This run uses the IHP SG13G2 PDK with a modified .lib file. The gates' delay, capacitance and power values were changed, so the results differ from those of the original IHP SG13G2. The other PDK files (.lef, .gds, wire RC) are unchanged.

### src/rtl/shift_deserializer.sv
// MSB-first serial-in, parallel-out receiver with a valid/ready holding register and a sticky overrun flag.
// A word becomes visible the edge its last bit is sampled. If the consumer stalls, new words are dropped and flagged.
module shift_deserializer #(
  parameter int NBits = 8
) (
  input  logic             Clock,
  input  logic             Reset,
  input  logic             In,
  input  logic             InValid,
  input  logic             Sync,
  output logic [NBits-1:0] Data,
  output logic             Valid,
  input  logic             Ready,
  output logic             Overrun,
  input  logic             ClearOverrun
);

  localparam int CW = (NBits > 2) ? $clog2(NBits) : 1;
  localparam logic [CW-1:0] LAST = CW'(NBits - 1);

  logic [NBits-1:0] shift_q, shift_d;
  logic [CW-1:0]    cnt_q, cnt_d;
  logic [NBits-1:0] data_q, data_d;
  logic             valid_q, valid_d;
  logic             ovr_q, ovr_d;
  logic [NBits-1:0] word;

  assign word = {shift_q[NBits-2:0], In};

  always_comb begin
    shift_d = shift_q;
    cnt_d   = cnt_q;
    data_d  = data_q;
    valid_d = valid_q;
    ovr_d   = ovr_q;

    if (valid_q && Ready) valid_d = 1'b0;
    if (ClearOverrun)     ovr_d   = 1'b0;

    if (Sync) begin
      // A restart discards the partial word; a bit arriving with it starts the new one.
      if (InValid) begin
        shift_d = {{(NBits-1){1'b0}}, In};
        cnt_d   = CW'(1);
      end else begin
        shift_d = '0;
        cnt_d   = '0;
      end
    end else if (InValid) begin
      shift_d = word;
      if (cnt_q == LAST) begin
        cnt_d = '0;
        if (!valid_q || Ready) begin
          data_d  = word;
          valid_d = 1'b1;
        end else begin
          ovr_d = 1'b1;
        end
      end else begin
        cnt_d = cnt_q + CW'(1);
      end
    end
  end

  always_ff @(posedge Clock or posedge Reset) begin
    if (Reset) begin
      shift_q <= '0;
      cnt_q   <= '0;
      data_q  <= '0;
      valid_q <= 1'b0;
      ovr_q   <= 1'b0;
    end else begin
      shift_q <= shift_d;
      cnt_q   <= cnt_d;
      data_q  <= data_d;
      valid_q <= valid_d;
      ovr_q   <= ovr_d;
    end
  end

  assign Data    = data_q;
  assign Valid   = valid_q;
  assign Overrun = ovr_q;

endmodule

### config.mk
export PLATFORM = ihp-sg13g2
export DESIGN_NAME = shift_deserializer
export DESIGN_NICKNAME = d
export VERILOG_FILES = /design/src/rtl/shift_deserializer.sv
export SDC_FILE = /design/constraint.sdc
export NUM_CORES = 1
export LEC_CHECK = 0
export ABC_AREA = 1
export BUFFER_PORTS_ARGS = -buffer_cell sg13g2_buf_2
export CAP_MARGIN = 15
export CORE_AREA = 20 20 83 86
export DETAILED_ROUTE_END_ITERATION = 7
export DIE_AREA = 0 0 103 106
export HOLD_SLACK_MARGIN = 0.08
export LIB_FILES = /design/modified/sg13g2_stdcell_typ_1p20V_25C.lib
export PLACE_DENSITY_LB_ADDON = 0.25
export REMOVE_ABC_BUFFERS = 1
export SYNTH_ARGS = -nofsm -noshare
export SYNTH_HDL_FRONTEND = slang
export SYNTH_SLANG_ARGS = --single-unit
### constraint.sdc
create_clock -name Clock -period 0.9 [get_ports Clock]
set_clock_uncertainty 0.05 [all_clocks]
set_input_delay 0.225 -clock Clock [delete_from_list [all_inputs] [get_ports Clock]]
set_output_delay 0.225 -clock Clock [all_outputs]
set_load 0.05 [all_outputs]
### ihp-sg13g2_excerpts/config.mk
# Excerpt of ihp-sg13g2/config.mk
# The design's config.mk overrides what is set with ?=.
export DONT_USE_CELLS += \
sg13g2_lgcp_1 \
sg13g2_sighold \
sg13g2_slgcp_1 \
sg13g2_dfrbp_2
export CORE_MARGIN ?= 17.5
export PLACE_DENSITY ?= 0.65
export MIN_ROUTING_LAYER    ?= Metal2
export MAX_ROUTING_LAYER    ?= Metal5
### ihp-sg13g2_excerpts/tech.lef
# Excerpt of ihp-sg13g2/lef/sg13g2_tech.lef
LAYER Metal2
  TYPE ROUTING ;
  DIRECTION VERTICAL ;
  PITCH 0.48 ;
  WIDTH 0.20 ;
END Metal2
LAYER Metal3
  TYPE ROUTING ;
  DIRECTION HORIZONTAL ;
  PITCH 0.42 ;
  WIDTH 0.20 ;
END Metal3
LAYER Metal4
  TYPE ROUTING ;
  DIRECTION VERTICAL ;
  PITCH 0.48 ;
  WIDTH 0.20 ;
END Metal4
LAYER Metal5
  TYPE ROUTING ;
  DIRECTION HORIZONTAL ;
  PITCH 0.42 ;
  WIDTH 0.20 ;
END Metal5
# Excerpt of ihp-sg13g2/lef/sg13g2_stdcell.lef
SITE CoreSite
  CLASS CORE ;
  SIZE 0.48 BY 3.78 ;
END CoreSite
### ihp-sg13g2_excerpts/setRC.tcl
# Excerpt of ihp-sg13g2/setRC.tcl
# Resistance in kohm and capacitance in pF, per um of wire. Final timing uses extracted values instead.
set_layer_rc -layer Metal2 -resistance 2.53519E-03 -capacitance 1.69121E-04
set_layer_rc -layer Metal3 -resistance 1.54329E-03 -capacitance 1.82832E-04
set_layer_rc -layer Metal4 -resistance 6.31424E-04 -capacitance 1.66454E-04
set_layer_rc -layer Metal5 -resistance 6.84051E-04 -capacitance 8.57431E-05
set_wire_rc -signal -resistance 2.07259E-03 -capacitance 1.73072E-04
set_wire_rc -clock -resistance 2.48603E-03 -capacitance 1.44812E-04
### ihp-sg13g2_excerpts/modified/cells.lib
/* modified .lib: these are not the original PDK's values */
/* An excerpt, not the whole library; the values are the modified ones that the flow read. It holds,
   for a selection of cell families, the type with the most instances after synthesis of run 1. It
   also covers part of the worst setup path after layout of run 1. Some of that path's arcs have
   their delay table, with only the index points near the path's slews and loads. The other tables
   are samples, cut to their first index points. Everything else is left out. */
/* /design/modified/sg13g2_stdcell_typ_1p20V_25C.lib (modified) */
library (sg13g2_stdcell_typ_1p20V_25C) {
  delay_model : table_lookup;
  capacitive_load_unit (1,pf);
  leakage_power_unit : "1pW";
  time_unit : "1ns";
  voltage_unit : "1V";
  input_threshold_pct_fall : 50;
  input_threshold_pct_rise : 50;
  nom_voltage : 1.2;
  output_threshold_pct_fall : 50;
  output_threshold_pct_rise : 50;
  slew_lower_threshold_pct_fall : 20;
  slew_lower_threshold_pct_rise : 20;
  slew_upper_threshold_pct_fall : 80;
  slew_upper_threshold_pct_rise : 80;
  power_lut_template (POWER_7x7ds1) {
    variable_1 : input_transition_time;
    variable_2 : total_output_net_capacitance;
  }
  lu_table_template (TIMING_DELAY_7x7ds1) {
    variable_1 : input_net_transition;
    variable_2 : total_output_net_capacitance;
  }
  power_lut_template (passive_POWER_7x1ds1) {
    variable_1 : input_transition_time;
  }
  cell (sg13g2_a21oi_1) {
    area : 9.072;
    cell_leakage_power : 177.439;
    pin (Y) {
      direction : "output";
      function : "!((A1*A2)+B1)";
      timing () {
        related_pin : "A1";
        timing_sense : negative_unate;
        timing_type : combinational;
        cell_rise (TIMING_DELAY_7x7ds1) {
          index_1 ("0.0186, 0.0966, 0.174");
          index_2 ("0.001, 0.0234, 0.039");
          values ( \
            "0.0403428, 0.153685, 0.231113", \
            "0.0624771, 0.181599, 0.259392", \
            "0.0745935, 0.205069, 0.283852" \
          );
        }
      }
    }
    pin (A1) {
      direction : "input";
      capacitance : 0.00295364;
    }
    pin (A2) {
      direction : "input";
      capacitance : 0.0029885;
    }
    pin (B1) {
      direction : "input";
      capacitance : 0.00282072;
    }
  }
  cell (sg13g2_and3_1) {
    area : 12.7008;
    cell_leakage_power : 334.389;
    pin (X) {
      direction : "output";
      function : "(A*B*C)";
      timing () {
        related_pin : "A";
        timing_sense : positive_unate;
        timing_type : combinational;
        cell_rise (TIMING_DELAY_7x7ds1) {
          index_1 ("0.0186, 0.0966");
          index_2 ("0.001, 0.0234, 0.039");
          values ( \
            "0.0503442, 0.0926845, 0.117304", \
            "0.068152, 0.110778, 0.135559" \
          );
        }
      }
    }
    pin (A) {
      direction : "input";
      capacitance : 0.00314429;
    }
    pin (B) {
      direction : "input";
      capacitance : 0.00311787;
    }
    pin (C) {
      direction : "input";
      capacitance : 0.00312788;
    }
  }
  cell (sg13g2_buf_2) {
    area : 9.072;
    pin (X) {
      direction : "output";
      function : "A";
      timing () {
        related_pin : "A";
        timing_sense : positive_unate;
        timing_type : combinational;
        cell_rise (TIMING_DELAY_7x7ds1) {
          index_1 ("0.0186, 0.0966, 0.174");
          index_2 ("0.0468, 0.078, 0.1296");
          values ( \
            "0.102224, 0.137673, 0.195954", \
            "0.133426, 0.168836, 0.227076", \
            "0.154247, 0.189713, 0.248024" \
          );
        }
      }
    }
    pin (A) {
      direction : "input";
      capacitance : 0.00327407;
    }
  }
  cell (sg13g2_buf_8) {
    area : 23.5872;
    cell_leakage_power : 858.936;
    pin (X) {
      direction : "output";
      function : "A";
    }
    pin (A) {
      direction : "input";
      capacitance : 0.0107072;
    }
  }
  cell (sg13g2_dfrbpq_1) {
    area : 48.9888;
    cell_leakage_power : 939.349;
    pin (Q) {
      direction : "output";
      function : "IQ";
      timing () {
        related_pin : "CLK";
        timing_sense : non_unate;
        timing_type : rising_edge;
        cell_rise (TIMING_DELAY_7x7ds1) {
          index_1 ("0.0186, 0.0966");
          index_2 ("0.001, 0.0234");
          values ( \
            "0.112545, 0.15952", \
            "0.139596, 0.186985" \
          );
        }
      }
    }
    pin (CLK) {
      direction : "input";
      capacitance : 0.00274198;
      internal_power () {
        rise_power (passive_POWER_7x1ds1) {
          index_1 ("0.0186, 0.0966, 0.174");
          values ( \
            "0.00762229, 0.00735574, 0.00737396" \
          );
        }
      }
    }
    pin (D) {
      direction : "input";
      capacitance : 0.00140542;
    }
    pin (RESET_B) {
      direction : "input";
      capacitance : 0.00503579;
    }
    ff (IQ,IQN) {
      clear : "RESET_B'";
      clocked_on : "CLK";
      next_state : "D";
    }
  }
  cell (sg13g2_inv_1) {
    area : 5.4432;
    cell_leakage_power : 103.955;
    pin (Y) {
      direction : "output";
      function : "!(A)";
      timing () {
        related_pin : "A";
        timing_sense : negative_unate;
        timing_type : combinational;
        cell_rise (TIMING_DELAY_7x7ds1) {
          index_1 ("0.0186, 0.0966, 0.174");
          index_2 ("0.001, 0.0234, 0.039");
          values ( \
            "0.0193308, 0.0798031, 0.120449", \
            "0.0374434, 0.119736, 0.162001", \
            "0.0464917, 0.151368, 0.198563" \
          );
        }
      }
    }
    pin (A) {
      direction : "input";
      capacitance : 0.00266673;
    }
  }
  cell (sg13g2_nand2_1) {
    area : 7.2576;
    cell_leakage_power : 169.803;
    pin (Y) {
      direction : "output";
      function : "!(A*B)";
      timing () {
        related_pin : "A";
        timing_sense : negative_unate;
        timing_type : combinational;
        cell_rise (TIMING_DELAY_7x7ds1) {
          index_1 ("0.0186, 0.0966, 0.174");
          index_2 ("0.001, 0.0234");
          values ( \
            "0.013858, 0.0529848", \
            "0.0266604, 0.0790029", \
            "0.0330494, 0.0996179" \
          );
        }
      }
      internal_power () {
        related_pin : "B";
        rise_power (POWER_7x7ds1) {
          index_1 ("0.0186, 0.0966");
          index_2 ("0.001, 0.0234, 0.039");
          values ( \
            "0.00166879, 0.00179501, 0.0017739", \
            "0.00153828, 0.00167855, 0.001683" \
          );
        }
      }
    }
    pin (A) {
      direction : "input";
      capacitance : 0.00259734;
    }
    pin (B) {
      direction : "input";
      capacitance : 0.00268031;
    }
  }
  cell (sg13g2_nor2_2) {
    area : 10.8864;
    cell_leakage_power : 252.109;
    pin (Y) {
      direction : "output";
      function : "!(A+B)";
      timing () {
        related_pin : "A";
        timing_sense : negative_unate;
        timing_type : combinational;
        cell_rise (TIMING_DELAY_7x7ds1) {
          index_1 ("0.0186, 0.0966");
          index_2 ("0.001, 0.0234, 0.039");
          values ( \
            "0.0307278, 0.0828383, 0.118217", \
            "0.0489279, 0.10678, 0.14278" \
          );
        }
      }
    }
    pin (A) {
      direction : "input";
      capacitance : 0.00487479;
    }
    pin (B) {
      direction : "input";
      capacitance : 0.00470763;
    }
  }
  cell (sg13g2_o21ai_1) {
    area : 9.072;
    cell_leakage_power : 151.968;
    pin (Y) {
      direction : "output";
      function : "!((A1+A2)*B1)";
      timing () {
        related_pin : "A1";
        timing_sense : negative_unate;
        timing_type : combinational;
        cell_rise (TIMING_DELAY_7x7ds1) {
          index_1 ("0.0186, 0.0966");
          index_2 ("0.001, 0.0234");
          values ( \
            "0.062831, 0.210209", \
            "0.0896274, 0.24067" \
          );
        }
      }
      internal_power () {
        related_pin : "B1";
        rise_power (POWER_7x7ds1) {
          index_1 ("0.0186, 0.0966, 0.174");
          index_2 ("0.001, 0.0234");
          values ( \
            "0.00117378, 0.00152972", \
            "0.00106748, 0.00136613", \
            "0.00117025, 0.00126587" \
          );
        }
      }
    }
    pin (A1) {
      direction : "input";
      capacitance : 0.00306811;
    }
    pin (A2) {
      direction : "input";
      capacitance : 0.00303995;
    }
    pin (B1) {
      direction : "input";
      capacitance : 0.00292076;
    }
  }
  cell (sg13g2_xnor2_1) {
    area : 14.5152;
    cell_leakage_power : 233.72;
    pin (Y) {
      direction : "output";
      function : "!(A^B)";
      timing () {
        related_pin : "A";
        timing_sense : non_unate;
        timing_type : combinational;
        cell_rise (TIMING_DELAY_7x7ds1) {
          index_1 ("0.0186, 0.0966");
          index_2 ("0.001, 0.0234, 0.039");
          values ( \
            "0.0478686, 0.164045, 0.243185", \
            "0.0721053, 0.192353, 0.271814" \
          );
        }
      }
    }
    pin (A) {
      direction : "input";
      capacitance : 0.00708346;
    }
    pin (B) {
      direction : "input";
      capacitance : 0.00641127;
    }
  }
}
Results with the modified .lib:
=== The excerpt's cells in the synthesized netlist of run 1 ===
{| class="wikitable"
|+ Instances and area
! library cell !! count !! total area (µm²)
|-
| nand2_1 || 31 || 225.0
|-
| dfrbpq_1 || 20 || 979.8
|-
| inv_1 || 11 || 59.9
|-
| o21ai_1 || 7 || 63.5
|-
| buf_8 || 1 || 23.6
|-
| xnor2_1 || 1 || 14.5
|-
| and3_1 || 1 || 12.7
|-
| nor2_2 || 1 || 10.9
|-
| a21oi_1 || 1 || 9.1
|-
| other types (8) || 19 || 197.8
|-
| all cells || 93 || 1596.7
|}

=== Worst setup path after layout of run 1, arc by arc ===
Loads are pin plus wire capacitance. Wire resistance can move a delay away from a plain table lookup.

* Kind: register to output
* Launch clock arrival: 0.1499 ns

{| class="wikitable"
|+ Arc by arc
! library cell !! timing arc !! transitions !! input wire delay (ns) !! input slew (ns) !! fanout !! output load (pF) !! cell delay (ns) !! output arrival (ns)
|-
| dfrbpq_1 || CLK->Q || rise->rise || 0.0000 || 0.0420 || 3 || 0.0159 || 0.1519 || 0.3018
|-
| buf_2 || A->X || rise->rise || 0.0002 || 0.0524 || 1 || 0.0523 || 0.1215 || 0.4235
|}

* Arrival time: 0.4241 ns
* Data required time: 0.6250 ns
* Setup slack: 0.2009 ns

Results with the modified .lib:
==> flow_summary_export.csv, run 1 <==
group,metric,value,unit
clock_network,clk_pin_slew_worst_paths,0.04,ns
setup_path,cp_slowest_cell,"dfrbpq_1",
clock_network,cts_tree,"done",
detailed_routing,routedWlPerCell,21.7,um
place,routabilityCongestion,0.484,
clock_network,ctsResizeCount,0,
finish,final_layout_size_suffix_gt1_share,22.2,%
sta,slew_viol_final,0,
clock_network,clock_path_buffers,2,
setup_path,crit_buf_inv,1,
setup_path,path_class,"flop to output pin",
status,outcome,"finished clean",
sta,finalSetupViolations,0,
synth,synthTopCellsByArea,"dfrbpq_1, nand2_1, nand4_1",
detailed_routing,drt_wl_total,2540,um
hold_path,hold_path.class,"flop to flop",
synth,yosys.cell_count.top_type,"nand2_1",
setup_path,slowest_delay,0.15,ns
clock_network,cts_hold_buf,0,
clock_network,clk_latency,0.15,ns
sta,fin_crit_sh,77.7,%
setup_path,worstPathCellList,"buf_2",
finish,nFillCells,237,
detailed_routing,firstDrtPassIters,3,
sta,fin_tns_setup,0,ns
global_routing,grt_pass1_wl,4310,um
floorplanning,num_rows,16,
setup_path,path_delay_family,"flip-flops",
finish,fin_util,47.4,%
synth,synth_top_area_share,61.4,%
synth,ys_seq_area_share,61.4,%
clock_network,clock-root-buffer,"buf_2",
synth,synth.top_cells.by_count,"nand2_1, dfrbpq_1, inv_1, nand4_1, o21ai_1",
setup_path,start_kind,"flop",
global_routing,track_usage,3.78,%
floorplanning,die_w,103,um
global_routing,grt_pass1_vias,707,
clock_network,postCtsSetupRepairBufs,0,
floorplanning,n_tap_cell,0,
detailed_routing,via_count,659,
synth,synthFlopType,"dfrbpq_1",
synth,netlist_instances,93,
global_routing,grt_max_degree,9,
global_routing,overflow,0,
synth,synth.avg_cell_area,17.2,um2
power,p_leak,0.266,uW
sta,slew_headroom,93.3,%
floorplanning,core_area,3770,um2
finish,syn_to_final_growth,12.0,%
power,ir_drop,5.66,mV
synth,syn_area,1600,um2
detailed_routing,drcViolationCount,0,
clock_network,htree_levels,2,
setup_path,endpoint_kind,"output pin",
finish,layout.nets,126,
global_routing,antenna_found_initial,0,
floorplanning,pin_count,17,
detailed_routing,drtIter0Drc,34,
sta,drv_fanout,0,
finish,num_antenna_cells,0,
floorplanning,dieArea,10900,um2
clock_network,cts_sinks,20,
sta,worstMarginPinSlew,0.169,ns
power,p_per_area,665,nW/um2
floorplanning,start_util,42.3,%
place,port_buffers,16,
floorplanning,die_h,106,um
detailed_routing,drtAntennaViolNets,0,
sta,period_minus_slack,0.699,ns
setup_path,crit_fanout,3,
place,dp_hpwl,1970,um
sta,grt_setup_unrepaired,"false",
sta,final_hold_viol_count,0,
setup_path,crit_required,0.62,ns
synth,yosysTopAreaCell,"dfrbpq_1",
sta,max_freq,1.43,GHz
synth,synth_warnings,1,
synth,ys_ff_latch,20,
job,drv_cap,0,
synth,yosys.cell_types.count,17,
detailed_routing,viasPerCell,5.63,
clock_network,numCtsBuffers,5,
setup_path,cp_data_arrival_time,0.42,ns
==> logic make-up after synthesis <==
logic type | count (synthesis) | share of synthesized area [%]
compound gates | 8 | 4.55
xor+xnor | 1 | 0.909
buf+inv | 15 | 7.27
flops | 20 | 61.4
simple gates | 49 | 25.9
==> placed cells by master (no fill, tap or decap), drive strengths merged <==
cell type  synthesis  final
and3               1      1
o21ai              7      7
xnor2              1      1
nor2b              1      1
nand2b             2      2
nand4             10     10
nor2               1      1
dfrbpq            20     20
buf                3     27
nand2             32     32
nand3              2      2
a21oi              1      1
inv               12     12
==> area by class of cell <==
| class | count | area [um2] | share of cell area, % |
|---|---|---|---|
| Sequential cell | 20 | 980 | 54.8 |
| Clock buffer | 5 | 45.4 | 2.54 |
| Multi-Input combinational cell | 58 | 501 | 28.0 |
| Inverter | 12 | 70.8 | 3.96 |
| Timing Repair Buffer | 22 | 192 | 10.8 |
==> power by group <==
group | switching, uW | internal [uW]
Clock | 178 | 80.8
Sequential | 14.0 | 848
Combinational | 48.7 | 20.7
Total | 240 | 950
==> final timing paths <==
path	slack [ns]	start	depth (start not counted)	endpoint
min reg2reg	0.14	Data[6]	2	Data[6]
max in group asynchronous	0.36	Reset	3	Data[0]
max	0.20	Valid	1	Valid
max reg2reg	0.24	cnt_q[0]	5	Data[3]
min	0.14	Data[6]	2	Data[6]
min in group asynchronous	0.28	Reset	2	shift_q[4]
==> metrics by stage <==
step,hold slack [ns],setup slack (ns),power (uW),instances,instance area (um2)
2_1_floorplan,0.135,0.184,911,90,1550
4_1_cts,0.138,0.191,1200,117,1790
3_5_place_dp,0.135,0.132,943,112,1740
6_report,0.141,0.201,1190,117,1790
5_1_grt,0.135,0.151,1250,117,1790
3_3_place_gp,0.134,0.149,939,112,1740
==> flip-flops by register name, indices dropped and copies added (netlist names) <==
name and cells:
cnt_q 3, shift_q 7, Overrun 1, Valid 1, Data 8
==> metal layers <==
| layer | routed length [um] | GRT usage (%) |
|---|---|---|
| Metal2 | 1410 | 10.3 |
| Metal5 | 0 | 0 |
| Metal3 | 1110 | 5.53 |
| Metal4 | 15 | 0 |
(Power assumes the default switching activity.)
==> run 2: changes to the inputs <==
==> constraint.sdc (replaced) <==
create_clock -name Clock -period 0.8 [get_ports Clock]
set_clock_uncertainty 0.05 [all_clocks]
set_input_delay 0.2 -clock Clock [delete_from_list [all_inputs] [get_ports Clock]]
set_output_delay 0.2 -clock Clock [all_outputs]
set_load 0.05 [all_outputs]
Results with the modified .lib:
==> flow_summary_export.csv, run 2 (synthesis results as in run 1) <==
group,metric,value,unit
detailed_routing,drtAntennaViolNets,0,
setup_path,path_class,"flop to output pin",
global_routing,track_usage,3.57,%
global_routing,grt_max_degree,9,
clock_network,cts_sinks,20,
sta,grt_setup_unrepaired,"false",
floorplanning,core_area,3770,um2
sta,fin_tns_setup,0,ns
global_routing,antenna_found_initial,0,
setup_path,cp_slowest_cell,"dfrbpq_1",
clock_network,numCtsBuffers,5,
place,port_buffers,16,
setup_path,crit_buf_inv,1,
sta,slew_headroom,93.3,%
setup_path,worstPathCellList,"buf_2",
sta,fin_crit_sh,84.3,%
place,dp_hpwl,1910,um
floorplanning,num_rows,16,
finish,finalNonFillerCells,117,
power,p_per_area,742,nW/um2
floorplanning,die_h,106,um
clock_network,cts_hold_buf,0,
detailed_routing,via_count,659,
sta,final_hold_viol_count,0,
place,dp.cells,112,
clock_network,htree_levels,2,
floorplanning,pin_count,17,
finish,final_common_cell,"nand2_1",
detailed_routing,drt_wl_total,2480,um
setup_path,startpoint,"Valid",
setup_path,crit_required,0.55,ns
floorplanning,dieArea,10900,um2
finish,final_layout_size_suffix_gt1_share,22.2,%
global_routing,grt_pass1_vias,683,
sta,finalSetupViolations,0,
detailed_routing,drtIter0Drc,62,
finish,nFillCells,237,
global_routing,grt_pass1_wl,4180,um
setup_path,crit_fanout,3,
power,p_leak,0.263,uW
clock_network,clock-root-buffer,"buf_2",
hold_path,holdCritStartpoint,"ClearOverrun",
status,outcome,"finished clean",
clock_network,clk_latency,0.15,ns
floorplanning,n_tap_cell,0,
clock_network,ctsResizeCount,0,
hold_path,hold_path.class,"input pin to flop",
place,routabilityCongestion,0.484,
floorplanning,start_util,42.3,%
detailed_routing,drcViolationCount,0,
global_routing,overflow,0,
detailed_routing,firstDrtPassIters,4,
power,ir_drop,8.20,mV
job,drv_cap,0,
detailed_routing,viasPerCell,5.63,
sta,slew_viol_final,0,
finish,layout_common_cells,"nand2_1, buf_2, dfrbpq_1",
power,p_total,1340,uW
clock_network,clk_pin_slew_worst_paths,0.05,ns
sta,worstMarginPinSlew,0.168,ns
setup_path,endpoint_kind,"output pin",
clock_network,clock_path_buffers,2,
detailed_routing,routedWlPerCell,21.2,um
finish,layout.nets,126,
clock_network,cts_tree,"done",
finish,largest_reg_flops,8,
finish,num_antenna_cells,0,
setup_path,slowest_delay,0.15,ns
setup_path,cp_data_arrival_time,0.42,ns
setup_path,start_kind,"flop",
setup_path,reg2reg_from,"cnt_q[0]",
setup_path,path_delay_family,"flip-flops",
sta,max_freq,1.48,GHz
floorplanning,die_w,103,um
sta,drv_fanout,0,
sta,period_minus_slack,0.674,ns
finish,syn_to_final_growth,13.3,%
clock_network,postCtsSetupRepairBufs,0,
[run 2: cell types whose count changed in the layout (fill, tap and decap cells not counted)]
cell   previous run  this run
buf_2            23        21
buf_4             0         1
buf_8             0         1
[run 2: worst paths after layout]
| kind | endpoint | slack (ns) | depth (start not counted) |
|---|---|---|---|
| min in group asynchronous | shift_q[4] | 0.28 | 2 |
| setup reg to reg | Data[3] | 0.14 | 5 |
| hold / removal | Overrun | 0.12 | 3 |
| setup / recovery | Valid | 0.13 | 1 |
| hold reg to reg | Data[6] | 0.14 | 2 |
| max in group asynchronous | Data[2] | 0.28 | 3 |
[run 2: cell type report]
type	instances	area (um2)	share of cell area, %
Sequential cell	20	980	54.2
Multi-Input combinational cell	58	501	27.7
Timing Repair Buffer	22	212	11.7
Inverter	12	70.8	3.91
Clock buffer	5	45.4	2.51
[run 2: tightest hold or removal path, cell delays in order]
cell	delay, ns
buf_2	0.04
nand2b_1	0.03
nand2_1	0.03
[run 2: per-stage QoR]
step / hold slack (ns) / area [um2] / worst slack [ns] / util (%)
2_1_floorplan: 0.135 / 1550 / 0.109 / -
3_3_place_gp: 0.134 / 1760 / 0.0742 / 46.7
3_5_place_dp: 0.135 / 1760 / 0.0665 / 46.7
4_1_cts: 0.114 / 1810 / 0.115 / 47.9
5_1_grt: 0.113 / 1810 / 0.0661 / 47.9
6_report: 0.117 / 1810 / 0.126 / 47.9
[run 2: power breakdown]
| group | switching [uW] | internal [uW] | total [uW] |
|---|---|---|---|
| clock | 200 | 90.9 | 292 |
| sequential | 15.3 | 954 | 970 |
| combinational | 54.8 | 26.5 | 81.3 |
[run 2: metal layers]
layer | share of wire [%] | track usage (%) | routed length [um] | vias to the layer above
Metal1 | - | - | - | 365
Metal2 | 54 | 9.66 | 1330 | 283
Metal3 | 45 | 5.30 | 1110 | 11
Metal4 | 1.9 | 0 | 47 | 0
Metal5 | 0 | 0 | 0 | -
